`src/rtl/sync_pkg.sv`:
```
// rtl/sync_pkg.sv - shared constants and helpers for the synchronizer/debouncer bank
//
// Contents:
//   SYNC_MIN_STAGES              shallowest synchronizer chain accepted
//   SYNC_DEFAULT_DEBOUNCE_CYCLES default stable-cycle requirement
//   sync_cnt_width()             width of a counter that must hold 0..debounce_cycles
package sync_pkg;

    localparam int SYNC_MIN_STAGES              = 2;
    localparam int SYNC_DEFAULT_DEBOUNCE_CYCLES = 16;

    function automatic int sync_cnt_width(input int debounce_cycles);
        return $clog2(debounce_cycles + 1);
    endfunction

endpackage

```
`src/rtl/sync_debounce_channel.sv`:
```
// rtl/sync_debounce_channel.sv - one-bit synchronizer chain, debouncer and edge pulse registers
//
// Build option: SYNC_DEBOUNCE_EN selects the counting debouncer; when it is
// undefined the channel is a plain synchronizer followed by an edge detector.
//
// Ports:
//   clk     in   system clock, rising edge
//   rst     in   synchronous active-high reset
//   in_bit  in   asynchronous raw input
//   level   out  accepted (stable) level, registered
//   rise    out  one-cycle pulse on an accepted 0->1 change, registered
//   fall    out  one-cycle pulse on an accepted 1->0 change, registered
module sync_debounce_channel
    import sync_pkg::*;
#(
    parameter int STAGES          = SYNC_MIN_STAGES,
    parameter int DEBOUNCE_CYCLES = SYNC_DEFAULT_DEBOUNCE_CYCLES
) (
    input  logic clk,
    input  logic rst,
    input  logic in_bit,
    output logic level,
    output logic rise,
    output logic fall
);

    if (STAGES < SYNC_MIN_STAGES) begin : g_bad_stages
        $error("sync_debounce_channel: STAGES must be at least %0d", SYNC_MIN_STAGES);
    end
    if (DEBOUNCE_CYCLES < 1) begin : g_bad_debounce
        $error("sync_debounce_channel: DEBOUNCE_CYCLES must be at least 1");
    end

    logic [STAGES-1:0] sync_q;
    logic [STAGES-1:0] sync_d;
    logic              sync_s;
    logic              stable_q;
    logic              stable_d;
    logic              rise_q;
    logic              rise_d;
    logic              fall_q;
    logic              fall_d;

    // Bit 0 captures the raw input; the top bit is the metastability-safe sample.
    always_comb begin
        sync_d = {sync_q[STAGES-2:0], in_bit};
    end

    assign sync_s = sync_q[STAGES-1];

`ifdef SYNC_DEBOUNCE_EN
    localparam int               CNT_W    = sync_cnt_width(DEBOUNCE_CYCLES);
    localparam logic [CNT_W-1:0] CNT_LAST = CNT_W'(DEBOUNCE_CYCLES - 1);

    logic [CNT_W-1:0] cnt_q;
    logic [CNT_W-1:0] cnt_d;

    // The counter tracks how many consecutive cycles the synchronized sample
    // has disagreed with the accepted level. The cycle that would make the
    // run DEBOUNCE_CYCLES long accepts the new level instead of counting.
    always_comb begin
        cnt_d    = '0;
        stable_d = stable_q;
        rise_d   = 1'b0;
        fall_d   = 1'b0;
        if (sync_s != stable_q) begin
            if (cnt_q == CNT_LAST) begin
                stable_d = sync_s;
                rise_d   = sync_s;
                fall_d   = ~sync_s;
            end else begin
                cnt_d = cnt_q + 1'b1;
            end
        end
    end

    always_ff @(posedge clk) begin
        if (rst) begin
            cnt_q <= '0;
        end else begin
            cnt_q <= cnt_d;
        end
    end
`else
    // No filtering: the accepted level simply follows the synchronized sample
    // one cycle later, and the pulses mark where the two differ.
    always_comb begin
        stable_d = sync_s;
        rise_d   = sync_s & ~stable_q;
        fall_d   = ~sync_s & stable_q;
    end
`endif

    always_ff @(posedge clk) begin
        if (rst) begin
            sync_q   <= '0;
            stable_q <= 1'b0;
            rise_q   <= 1'b0;
            fall_q   <= 1'b0;
        end else begin
            sync_q   <= sync_d;
            stable_q <= stable_d;
            rise_q   <= rise_d;
            fall_q   <= fall_d;
        end
    end

    assign level = stable_q;
    assign rise  = rise_q;
    assign fall  = fall_q;

endmodule

```
`src/rtl/sync_debounce_bank.sv`:
```
// rtl/sync_debounce_bank.sv - multi-channel input synchronizer/debouncer with edge pulses
//
// Build option: SYNC_DEBOUNCE_EN enables the per-channel debounce counters;
// without it each channel is a synchronizer plus edge detector.
//
// Ports:
//   clk       in   system clock, rising edge
//   rst       in   synchronous active-high reset; also blanks all outputs while high
//   in        in   [CHANNELS] asynchronous raw inputs
//   level     out  [CHANNELS] conditioned level per channel
//   rise      out  [CHANNELS] one-cycle pulse when level goes 0->1
//   fall      out  [CHANNELS] one-cycle pulse when level goes 1->0
//   any_edge  out  OR of every rise and fall pulse
module sync_debounce_bank
    import sync_pkg::*;
#(
    parameter int CHANNELS        = 4,
    parameter int STAGES          = SYNC_MIN_STAGES,
    parameter int DEBOUNCE_CYCLES = SYNC_DEFAULT_DEBOUNCE_CYCLES
) (
    input  logic                clk,
    input  logic                rst,
    input  logic [CHANNELS-1:0] in,
    output logic [CHANNELS-1:0] level,
    output logic [CHANNELS-1:0] rise,
    output logic [CHANNELS-1:0] fall,
    output logic                any_edge
);

    if (CHANNELS < 1) begin : g_bad_channels
        $error("sync_debounce_bank: CHANNELS must be at least 1");
    end

    logic [CHANNELS-1:0] level_raw;
    logic [CHANNELS-1:0] rise_raw;
    logic [CHANNELS-1:0] fall_raw;

    for (genvar i = 0; i < CHANNELS; i++) begin : g_ch
        sync_debounce_channel #(
            .STAGES          (STAGES),
            .DEBOUNCE_CYCLES (DEBOUNCE_CYCLES)
        ) u_ch (
            .clk    (clk),
            .rst    (rst),
            .in_bit (in[i]),
            .level  (level_raw[i]),
            .rise   (rise_raw[i]),
            .fall   (fall_raw[i])
        );
    end

    // Outputs are held low for the whole time rst is high, not just from the
    // first reset edge, so downstream FSMs never see stale pulses during reset.
    always_comb begin
        level    = '0;
        rise     = '0;
        fall     = '0;
        any_edge = 1'b0;
        if (!rst) begin
            level    = level_raw;
            rise     = rise_raw;
            fall     = fall_raw;
            any_edge = |(rise_raw | fall_raw);
        end
    end

endmodule

```
`config.mk`:
```
export PLATFORM = ihp-sg13g2
export DESIGN_NAME = sync_debounce_bank
export DESIGN_NICKNAME = d
export VERILOG_FILES = /design/src/rtl/sync_pkg.sv /design/src/rtl/sync_debounce_channel.sv /design/src/rtl/sync_debounce_bank.sv
export SDC_FILE = /design/constraint.sdc
export NUM_CORES = 1
export LEC_CHECK = 0
export BUFFER_PORTS_ARGS = -buffer_cell sg13g2_buf_2
export CORE_AREA = 18 18 81 84
export DETAILED_ROUTE_END_ITERATION = 8
export DIE_AREA = 0 0 99 102
export PLACE_DENSITY_LB_ADDON = 0.3
export REMOVE_ABC_BUFFERS = 1
export SLEW_MARGIN = 0
export SYNTH_ARGS = -nofsm -noshare
export SYNTH_HDL_FRONTEND = slang
export SYNTH_HIERARCHICAL = 1
export SYNTH_SLANG_ARGS = --single-unit
```
`constraint.sdc`:
```
create_clock -name clk -period 0.8 [get_ports clk]
set_input_delay 0.04 -clock clk [delete_from_list [all_inputs] [get_ports clk]]
set_output_delay 0.04 -clock clk [all_outputs]
set_load 0.02 [all_outputs]
```
==> results of run 1 <==
-- worst max path at each step --
| stage | startpoint | endpoint | cells past startpoint |
|---|---|---|---|
| final | g_ch[0].u_ch/rise | any_edge | 3 |
| after global routing | g_ch[0].u_ch/rise | any_edge | 3 |
| after CTS | g_ch[0].u_ch/rise | any_edge | 3 |
| after detailed placement | rst | g_ch[3].u_ch/sync_q[1] | 4 |
| after global placement | rst | g_ch[2].u_ch/sync_q[1] | 4 |
| after floorplan | g_ch[2].u_ch/fall | any_edge | 2 |
-- sequential cells by signal, summed over array words and instances (netlist names) --
name	flops
g_ch.u_ch/sync_q	8
g_ch.u_ch/rise	4
g_ch.u_ch/level	4
g_ch.u_ch/fall	4
-- cell usage in the layout (no fill, tap or decap) --
| cell | n |
|---|---|
| sg13g2_dfrbpq_1 | 19 |
| sg13g2_tiehi | 20 |
| sg13g2_inv_1 | 4 |
| sg13g2_a21oi_1 | 1 |
| sg13g2_dfrbpq_2 | 1 |
| sg13g2_dlygate4sd3_1 | 4 |
| sg13g2_nor2b_2 | 4 |
| sg13g2_buf_4 | 2 |
| sg13g2_nor3_1 | 4 |
| sg13g2_buf_1 | 1 |
| sg13g2_nor4_2 | 2 |
| sg13g2_nor2b_1 | 20 |
| sg13g2_buf_2 | 23 |
| sg13g2_and2_1 | 4 |
-- critical path, cell delays in order, from the launching register on --
cell and delay, ns:
sg13g2_dfrbpq_2 0.20, sg13g2_nor4_2 0.14, sg13g2_a21oi_1 0.09, sg13g2_buf_2 0.11
-- final cells by class --
cell class                      instances  area (sq um)  area share [%]
Inverter                                4          21.8            1.20
Sequential cell                        20           982            54.0
Multi-Input combinational cell         35           357            19.7
Timing Repair Buffer                   25           265            14.6
Clock buffer                            5          45.4            2.50
Tie cell                               20           145            7.99
-- power groups by stage --
stage | combinational [mW] | clock [mW] | sequential, mW
final | 0.0953 | 0.308 | 1.39
after global routing | 0.106 | 0.365 | 1.39
after CTS | 0.0955 | 0.325 | 1.39
after detailed placement | 0.0838 | 0 | 1.41
after global placement | 0.0825 | 0 | 1.41
after floorplan | 0.0467 | 0 | 1.41
-- routing by layer --
layer	GRT usage, %	up-vias	part of all wire (%)
Metal1	-	283	-
Metal2	7.85	182	60
Metal3	3.72	0	40
Metal4	0	0	0
Metal5	0	-	0
-- timing repair --
item,CTS,global route
setup endpoints to repair,0,1
setup buffers,0,0
resized for setup,0,1
hold buffers,4,0
endpoints found under the hold margin,4,0
-- cell families after synthesis --
kind of cell	share of synthesized area (%)
AOI/OAI and AO/OA	0.647
buffers and inverters	2.59
DFF	69.9
other	2.07
and+or+nand+nor	24.8
-- Yosys cell counts --
library cell and n:
sg13g2_nor3_1 4, sg13g2_buf_4 1, sg13g2_nor4_2 2, sg13g2_and2_1 4, sg13g2_a21oi_1 1, sg13g2_nor2b_1 20, sg13g2_inv_1 4, sg13g2_tiehi 4
sg13g2_nor2b_2 4, sg13g2_dfrbpq_1 20
==> impl_metrics.env, run 1 <==
export IMPL_power_net_switching_mw=0.234
export IMPL_port_buffers=18
export IMPL_final_antenna_net_count=0
export IMPL_worst_setup_path_start_kind="flip-flop"
export IMPL_yosysWarnings=7
export IMPL_htree_num_levels=2
export IMPL_core_area_sq_um=4010
export IMPL_comb_power_share_pct=5.3
export IMPL_clock_latency_ns=0.18
export IMPL_dpl_hpwl_microns=1350
export IMPL_global_route_wire_length_before_repair_microns=2870
export IMPL_drt_metal2_wl_microns=1060
export IMPL_num_cts_buffers=5
export IMPL_num_nets_final=117
export IMPL_grt_antenna_before_repair=0
export IMPL_hold_path_cell_count=2
export IMPL_clk_transition_reported_paths_ns=0.05
export IMPL_grt_setup_unrepaired="true"
export IMPL_proportion_of_layout_cells_with_a_drive_suffix_above_1_pct=29.4
export IMPL_synth_largest_type_area_fraction_pct=69.9
export IMPL_vdd_ir_drop_worst_v=0.00391
export IMPL_first_global_vias=490
export IMPL_starting_utilization_of_the_core_area_pct=35.0
export IMPL_die_area_sq_um=10100
export IMPL_drt_first_pass_iters=3
export IMPL_r2r_end="g_ch[3].u_ch/rise"
export IMPL_routed_wl_metal4_microns=0
export IMPL_clock_share_of_power_pct=17.2
export IMPL_endpoint_arrival_time_on_the_critical_path_ns=0.71
export IMPL_setup_viol=0
export IMPL_layout_worst_path_cycle_share_pct=93.7
export IMPL_worst_ep_required_time_ns=0.76
export IMPL_slew_violations=0
export IMPL_clock_sinks=20
export IMPL_pre_cts_ws_ns=0.234
export IMPL_switching_share_pct=13.1
export IMPL_routed_wl_microns=1770
export IMPL_drc=0
export IMPL_hold_class="in2reg"
export IMPL_tightestPinTransition_ns=0.147
export IMPL_finalNonFillerCells=109
export IMPL_final_setup_tns_ns=0
export IMPL_ys_seq_area_share_pct=69.9
export IMPL_grt_remaining_overflow=0
export IMPL_run_status="complete, no violations"
export IMPL_fin_hold_ws_ns=0.0368
export IMPL_dr_total_vias=465
export IMPL_finalCriticalPeriod_ns=0.750
export IMPL_route_metal3_wl_microns=707
export IMPL_power_mw=1.79
export IMPL_post_route_util_pct=45.3
export IMPL_regToRegSetupSlack_ns=0.31
export IMPL_routed_wire_length_per_instance_microns=16.2
export IMPL_routabilityCongestion=0.455
export IMPL_tapCellCount=0
export IMPL_setup_ws_post_layout_ns=0.0504
export IMPL_grt_start_max_net_pins=9
export IMPL_diodes=0
export IMPL_cts_tree="built"
export IMPL_netlist_cell_type_count=10
export IMPL_maxCapViolCount=0
export IMPL_relSlewSlack_pct=94.1
export IMPL_chipHeight_microns=102
export IMPL_yosysTopAreaCell="sg13g2_dfrbpq_1"
export IMPL_fin_worst_skew_ns=0.00124
export IMPL_internal_power_mw=1.56
export IMPL_worst_setup_path_end_kind="primary output"
export IMPL_placed_cell_area_sq_um=1700
export IMPL_syn_inst=64
export IMPL_synth_area_top_cells="sg13g2_dfrbpq_1 (70%), sg13g2_nor2b_1 (13%), sg13g2_nor2b_2 (3.6%)"
export IMPL_post_place_cells=100
export IMPL_finalHoldViolations=0
export IMPL_end_point_of_the_most_critical_hold_path="g_ch[3].u_ch/level"
export IMPL_area_delta_synth_final_pct=29.5
export IMPL_first_iter_violations=43
export IMPL_floorplan_io_pins=19
export IMPL_vias_per_cell=4.27
export IMPL_rows=17
export IMPL_min_delay_start="rst"
export IMPL_filler_cell_count=248
export IMPL_cts_max_path_buffers=2
export IMPL_layout_cell_area_non_filler_sq_um=1820
export IMPL_grt_usage_pct=2.78
export IMPL_fmax_mhz=1330
export IMPL_critical_path_peak_fanout=2
export IMPL_critical_path_class="reg2out"
export IMPL_post_synth_instance_area_sq_um=1400
export IMPL_power_static_leakage_nw=143
export IMPL_postSynthRegisterBits=20
export IMPL_sequentialPowerShare_pct=77.5
export IMPL_fanout_violations=0
export IMPL_powerDensity_nw_per_um2=986
export IMPL_root_buffer="sg13g2_buf_2"
export IMPL_synth_avg_cell_area_sq_um=21.9
export IMPL_die_w_microns=99
export IMPL_worstReg2RegStart="g_ch[3].u_ch/sync_q[1]"
export IMPL_timing_reg2reg_worst_path_depth=2
No activity file was read; power rests on OpenSTA's default activity.
==> run 2: changes to the inputs <==
ABC_AREA = 1   (was default)
clock period = 0.9 ns   (was 0.8 ns; I/O delays follow)
==> run 2 against run 1 <==
Global-route usage grew 0.46 points. Final cell count grew 11%. Clock power shrank 9.4%. Hold slack lost 0.0068 ns. First-iteration DRC count shrank 58%. Sequential power shrank 11%. Largest cell class unchanged.
==> impl_metrics.env, run 2 <==
export IMPL_finalCriticalPeriod_ns=0.719
export IMPL_grt_start_max_net_pins=9
export IMPL_max_flop_register="g_ch.u_ch/sync_q"
export IMPL_htree_num_levels=2
export IMPL_clock_latency_ns=0.18
export IMPL_diodes=0
export IMPL_proportion_of_layout_cells_with_a_drive_suffix_above_1_pct=36.4
export IMPL_chipHeight_microns=102
export IMPL_post_synth_instance_area_sq_um=1520
export IMPL_filler_cell_count=236
export IMPL_synth_avg_cell_area_sq_um=20.5
export IMPL_starting_utilization_of_the_core_area_pct=37.9
export IMPL_cts_repair_timing_setup_buffer_count=0
export IMPL_yosys_cell_count_top_type="sg13g2_nor2b_1"
export IMPL_synthSimpleGateAreaFrac_pct=27.6
export IMPL_yosysTopAreaCell="sg13g2_dfrbpq_1"
export IMPL_layout_cell_area_non_filler_sq_um=1930
export IMPL_worst_ep_required_time_ns=0.85
export IMPL_fmax_mhz=1390
export IMPL_routed_wl_microns=2000
export IMPL_area_fraction_in_compound_gates_after_synthesis_pct=0
export IMPL_area_delta_synth_final_pct=27.1
export IMPL_layout_worst_path_cycle_share_pct=79.8
export IMPL_synth_largest_type_area_fraction_pct=64.4
export IMPL_tightestPinTransition_ns=0.183
export IMPL_worstReg2RegStart="g_ch[2].u_ch/sync_q[1]"
export IMPL_clock_sinks=20
export IMPL_tapCellCount=0
export IMPL_fin_hold_ws_ns=0.0300
export IMPL_setup_viol=0
export IMPL_netlist_cell_type_count=12
export IMPL_post_place_cells=112
export IMPL_final_setup_tns_ns=0
export IMPL_postSynth_topFlopCell="sg13g2_dfrbpq_1"
export IMPL_largest_register_ffs=8
export IMPL_slew_violations=0
export IMPL_run_status="complete, no violations"
export IMPL_grt_usage_pct=3.24
export IMPL_endpoint_arrival_time_on_the_critical_path_ns=0.67
export IMPL_ys_seq_area_share_pct=64.4
export IMPL_clk_transition_reported_paths_ns=0.05
export IMPL_synth_mux_area_fraction_pct=0
export IMPL_syn_inst=74
export IMPL_global_route_wire_length_before_repair_microns=3330
export IMPL_die_w_microns=99
export IMPL_fin_worst_skew_ns=0.00112
export IMPL_port_buffers=18
export IMPL_routabilityCongestion=0.469
export IMPL_final_antenna_net_count=0
export IMPL_dpl_hpwl_microns=1540
export IMPL_synth_top_cells_by_count="sg13g2_nor2b_1 (21), sg13g2_dfrbpq_1 (20), sg13g2_nor3_2 (8)"
export IMPL_regToRegSetupSlack_ns=0.45
export IMPL_fanout_violations=0
export IMPL_finalHoldViolations=0
export IMPL_r2r_end="g_ch[2].u_ch/rise"
export IMPL_floorplan_io_pins=19
export IMPL_grt_antenna_before_repair=0
export IMPL_placed_cell_area_sq_um=1820
export IMPL_worst_setup_path_end_kind="primary output"
export IMPL_drt_first_pass_iters=2
export IMPL_postSynthRegisterBits=20
export IMPL_min_delay_start="rst"
export IMPL_yosysWarnings=7
export IMPL_timing_reg2reg_worst_path_depth=2
export IMPL_relSlewSlack_pct=92.7
export IMPL_first_global_vias=540
export IMPL_layout_commonest_cell="sg13g2_buf_2"
export IMPL_num_nets_final=129
export IMPL_num_cts_buffers=5
export IMPL_routed_wire_length_per_instance_microns=16.5
export IMPL_critical_path_peak_fanout=2
export IMPL_maxCapViolCount=0
export IMPL_dominant_combinational_cell_family_by_area_after_synthesis="simple AND/OR/NAND/NOR gates"
export IMPL_hold_class="in2reg"
export IMPL_powerDensity_nw_per_um2=831
export IMPL_cts_tree="built"
export IMPL_synth_area_top_cells="sg13g2_dfrbpq_1 (64%), sg13g2_nor2b_1 (13%), sg13g2_nor3_2 (8.6%)"
export IMPL_critical_path_class="reg2out"
export IMPL_rows=17
export IMPL_core_area_sq_um=4010
export IMPL_synth_xor_xnor_area_share_pct=0
export IMPL_hold_path_cell_count=2
export IMPL_setup_worst_path_start="g_ch[0].u_ch/fall"
export IMPL_commonest_cells_after_routing_fill_and_taps_aside="sg13g2_buf_2 (23), sg13g2_nor2b_1 (21), sg13g2_dfrbpq_1 (20), sg13g2_tiehi (20), sg13g2_nor3_2 (8)"
export IMPL_finalNonFillerCells=121
export IMPL_die_area_sq_um=10100
export IMPL_root_buffer="sg13g2_buf_2"
export IMPL_grt_setup_unrepaired="false"
export IMPL_first_iter_violations=18
export IMPL_dr_total_vias=502
export IMPL_end_point_of_the_most_critical_hold_path="g_ch[0].u_ch/sync_q[1]"
export IMPL_vdd_ir_drop_worst_v=0.00406
export IMPL_power_static_leakage_nw=139
export IMPL_worst_setup_path_start_kind="flip-flop"
export IMPL_post_route_util_pct=48.2
export IMPL_drc=0
export IMPL_vias_per_cell=4.15
export IMPL_grt_remaining_overflow=0
export IMPL_cts_max_path_buffers=2
## run 2: cell count changes after synthesis, moves of 2 or more
| cell | before | now |
|---|---|---|
| sg13g2_nor3_2 | 0 | 8 |
| sg13g2_nor2_1 | 0 | 5 |
| sg13g2_and2_1 | 4 | 0 |
| sg13g2_inv_2 | 0 | 4 |
| sg13g2_inv_4 | 0 | 4 |
| sg13g2_nor2_2 | 0 | 4 |
| sg13g2_nor2b_2 | 4 | 0 |
| sg13g2_nor3_1 | 4 | 0 |
| sg13g2_inv_1 | 4 | 1 |
| sg13g2_nor4_2 | 2 | 0 |
## run 2: power breakdown
group / internal [mW] / switching, mW
Sequential: 1.23 / 0.0108
Clock: 0.110 / 0.168
Combinational: 0.0449 / 0.0461
Total: 1.38 / 0.225
## run 2: critical path, stage by stage, from the launching register on
cell	delay (ns)
sg13g2_dfrbpq_1	0.19
sg13g2_nor2_1	0.07
sg13g2_nand2_1	0.06
sg13g2_nor2_2	0.05
sg13g2_nor2b_1	0.03
sg13g2_buf_2	0.09
## run 2: kinds of logic (layout without fill, tap and decap cells)
kind of cell | count (synthesis) | count (layout)
and+or+nand+nor | 40 | 40
DFF | 20 | 20
buffers and inverters | 10 | 41
other | 4 | 20
## run 2: how the worst max path moves through the flow
stage	end	cells past startpoint
floorplan	any_edge	4
global placement	any_edge	5
detailed placement	any_edge	5
CTS	any_edge	5
global route	any_edge	5
finish	any_edge	5
## run 2: area by class of cell
cell class | instances | area, sq um | area share [%]
Tie cell | 20 | 145 | 7.51
Timing Repair Buffer | 27 | 265 | 13.7
Inverter | 9 | 78.0 | 4.04
Multi-Input combinational cell | 40 | 419 | 21.7
Sequential cell | 20 | 980 | 50.7
Clock buffer | 5 | 45.4 | 2.35
## run 2: through the flow
step	total power, mW	worst slack [ns]
floorplan	1.30	0.437
global placement	1.33	0.335
detailed placement	1.34	0.316
CTS	1.62	0.162
global route	1.68	0.0676
finish	1.61	0.181
## run 2: routing by layer
layer / share of wire [%] / global-route usage (%) / vias to the layer above / wire [microns]
Metal4: 0 / 0 / 0 / 0
Metal1: - / - / 313 / -
Metal3: 38 / 4.53 / 0 / 756
Metal5: 0 / 0 / - / 0
Metal2: 62 / 8.89 / 189 / 1240
## run 2: timing repair
action	in CTS	in global routing
gates resized for setup	0	0
hold buffers	2	2
endpoints found under the hold margin	2	2
==> run 3: changes to the inputs <==
clock period = 0.8 ns   (was 0.9 ns; I/O delays follow)
==> run 3 against run 2 <==
Final cell count unchanged. Utilization up 0.18 points. Largest cell class unchanged. Register-to-register slack worse by 0.10 ns. Global-route usage about the same. Clock power up 13%. Sequential cell count unchanged. Wire length down 5.1%. Hold slack worse by 0.012 ns. Largest power group unchanged.
==> impl_metrics.env, run 3 (synthesis results as in run 2) <==
export IMPL_metal2_track_usage_gr_pct=8.51
export IMPL_finalCriticalPeriod_ns=0.720
export IMPL_clk_transition_reported_paths_ns=0.05
export IMPL_sequential_cell_area_in_the_final_layout_sq_um=980
export IMPL_routed_wl_metal4_microns=0
export IMPL_num_nets_final=129
export IMPL_drc=0
export IMPL_vias_per_cell=4.12
export IMPL_slew_violations=0
export IMPL_vdd_ir_drop_worst_v=0.00375
export IMPL_tapCellCount=0
export IMPL_run_status="complete, no violations"
export IMPL_route_metal3_wl_microns=734
export IMPL_die_area_sq_um=10100
export IMPL_switching_share_pct=14.1
export IMPL_commonest_cells_after_routing_fill_and_taps_aside="sg13g2_buf_2 (23), sg13g2_nor2b_1 (21), sg13g2_dfrbpq_1 (20), sg13g2_tiehi (20), sg13g2_nor3_2 (8)"
export IMPL_timing_reg2reg_worst_path_depth=2
export IMPL_routed_wire_length_per_instance_microns=15.7
export IMPL_cts_max_path_buffers=2
export IMPL_globalRoutemetal3Util_pct=4.79
export IMPL_critical_path_sink="any_edge"
export IMPL_cts_repair_timing_setup_buffer_count=0
export IMPL_first_iter_violations=18
export IMPL_grt_setup_unrepaired="false"
export IMPL_setup_ws_post_layout_ns=0.0800
export IMPL_die_w_microns=99
export IMPL_global_route_peak_usage_layer="Metal2"
export IMPL_routed_wl_microns=1890
export IMPL_global_route_wire_length_before_repair_microns=3360
export IMPL_relSlewSlack_pct=92.8
export IMPL_fin_worst_skew_ns=0.00568
export IMPL_root_buffer="sg13g2_buf_2"
export IMPL_dpl_hpwl_microns=1490
export IMPL_placed_cell_area_sq_um=1820
export IMPL_layout_commonest_cell="sg13g2_buf_2"
export IMPL_final_setup_tns_ns=0
export IMPL_grt_antenna_before_repair=0
export IMPL_area_delta_synth_final_pct=27.6
export IMPL_worst_ep_required_time_ns=0.76
export IMPL_grt_remaining_overflow=0
export IMPL_regToRegSetupSlack_ns=0.35
export IMPL_final_antenna_net_count=0
export IMPL_filler_cell_count=246
export IMPL_worstReg2RegStart="g_ch[1].u_ch/sync_q[1]"
export IMPL_global_route_usage_metal4_pct=0
export IMPL_setup_viol=0
export IMPL_dr_total_vias=499
export IMPL_clock_latency_ns=0.19
export IMPL_proportion_of_layout_cells_with_a_drive_suffix_above_1_pct=38.0
export IMPL_hold_class="in2reg"
export IMPL_diodes=0
export IMPL_core_area_sq_um=4010
export IMPL_power_net_switching_mw=0.256
export IMPL_worst_setup_path_start_kind="flip-flop"
export IMPL_clock_sinks=20
export IMPL_num_cts_buffers=5
export IMPL_port_buffers=18
export IMPL_largest_register_ffs=8
export IMPL_starting_utilization_of_the_core_area_pct=37.9
export IMPL_power_static_leakage_nw=137
export IMPL_finalHoldViolations=0
export IMPL_grt_start_max_net_pins=9
export IMPL_post_route_util_pct=48.4
export IMPL_r2r_end="g_ch[1].u_ch/rise"
export IMPL_setup_worst_path_start="g_ch[0].u_ch/rise"
export IMPL_internal_power_mw=1.55
export IMPL_powerDensity_nw_per_um2=933
export IMPL_fmax_mhz=1390
export IMPL_tightestPinTransition_ns=0.180
export IMPL_layout_worst_path_cycle_share_pct=90.0
export IMPL_chipHeight_microns=102
export IMPL_grt_usage_pct=3.23
export IMPL_multiInputGateArea_sq_um=426
export IMPL_rows=17
export IMPL_sequentialPowerShare_pct=76.9
export IMPL_critical_path_class="reg2out"
export IMPL_maxCapViolCount=0
export IMPL_endpoint_arrival_time_on_the_critical_path_ns=0.68
export IMPL_htree_num_levels=2
export IMPL_routabilityCongestion=0.468
export IMPL_cts_tree="built"
export IMPL_first_global_vias=608
export IMPL_fanout_violations=0
export IMPL_max_flop_register="g_ch.u_ch/sync_q"
export IMPL_clock_share_of_power_pct=17.5
export IMPL_pre_cts_ws_ns=0.224
export IMPL_worst_setup_path_end_kind="primary output"
export IMPL_comb_power_share_pct=5.7
export IMPL_floorplan_io_pins=19
export IMPL_layout_cell_area_non_filler_sq_um=1940
export IMPL_critical_path_peak_fanout=2
export IMPL_drt_metal2_wl_microns=1160
export IMPL_drt_first_pass_iters=3
run 3: stage by stage:
step | hold slack [ns] | instances | total power [mW]
detailed placement | 0.197 | 112 | 1.50
global route | 0.00390 | 121 | 1.88
CTS | 0.0120 | 121 | 1.83
global placement | 0.194 | 112 | 1.50
finish | 0.0175 | 121 | 1.81
floorplan | 0.0928 | 89 | 1.46
run 3: final cells by class:
cell class / instances / share of cell area, %
Inverter: 9 / 4.02
Tie cell: 20 / 7.48
Clock buffer: 5 / 2.34
Multi-Input combinational cell: 40 / 22.0
Sequential cell: 20 / 50.5
Timing Repair Buffer: 27 / 13.7
run 3: metal layers:
| layer | share of wire [%] | vias to the layer above |
|---|---|---|
| Metal3 | 39 | 0 |
| Metal2 | 61 | 186 |
| Metal5 | 0 | - |
| Metal1 | - | 313 |
| Metal4 | 0 | 0 |
run 3: worst min-delay path by stage:
stage	cells after the start	startpoint	to	slack, ns
6_report	2	rst	g_ch[2].u_ch/sync_q[1]	0.02
5_1_grt	2	rst	g_ch[3].u_ch/sync_q[1]	0.004
4_1_cts	2	rst	g_ch[2].u_ch/sync_q[1]	0.01
3_5_place_dp	2	in[3]	g_ch[3].u_ch/sync_q[0]	0.20
3_3_place_gp	2	in[1]	g_ch[1].u_ch/sync_q[0]	0.19
2_1_floorplan	1	rst	g_ch[0].u_ch/sync_q[0]	0.09
run 3: what timing repair did:
item,CTS,global route
endpoints found under the hold margin,4,0
setup endpoints to repair,0,1
gates resized for setup,0,2
hold buffers,4,0
run 3: power by group through the flow:
stage	Combinational (mW)	Sequential [mW]	Clock [mW]
final	0.102	1.39	0.316
after global routing	0.116	1.39	0.377
after CTS	0.102	1.39	0.337
after detailed placement	0.0898	1.41	0
after global placement	0.0879	1.41	0
after floorplan	0.0508	1.41	0
run 3: critical path, cell delays in order, from the launching register on:
cell and delay (ns):
sg13g2_dfrbpq_1 0.19, sg13g2_nor2_2 0.07, sg13g2_nand2_2 0.06, sg13g2_nor2_2 0.05, sg13g2_nor2b_1 0.03, sg13g2_buf_2 0.10
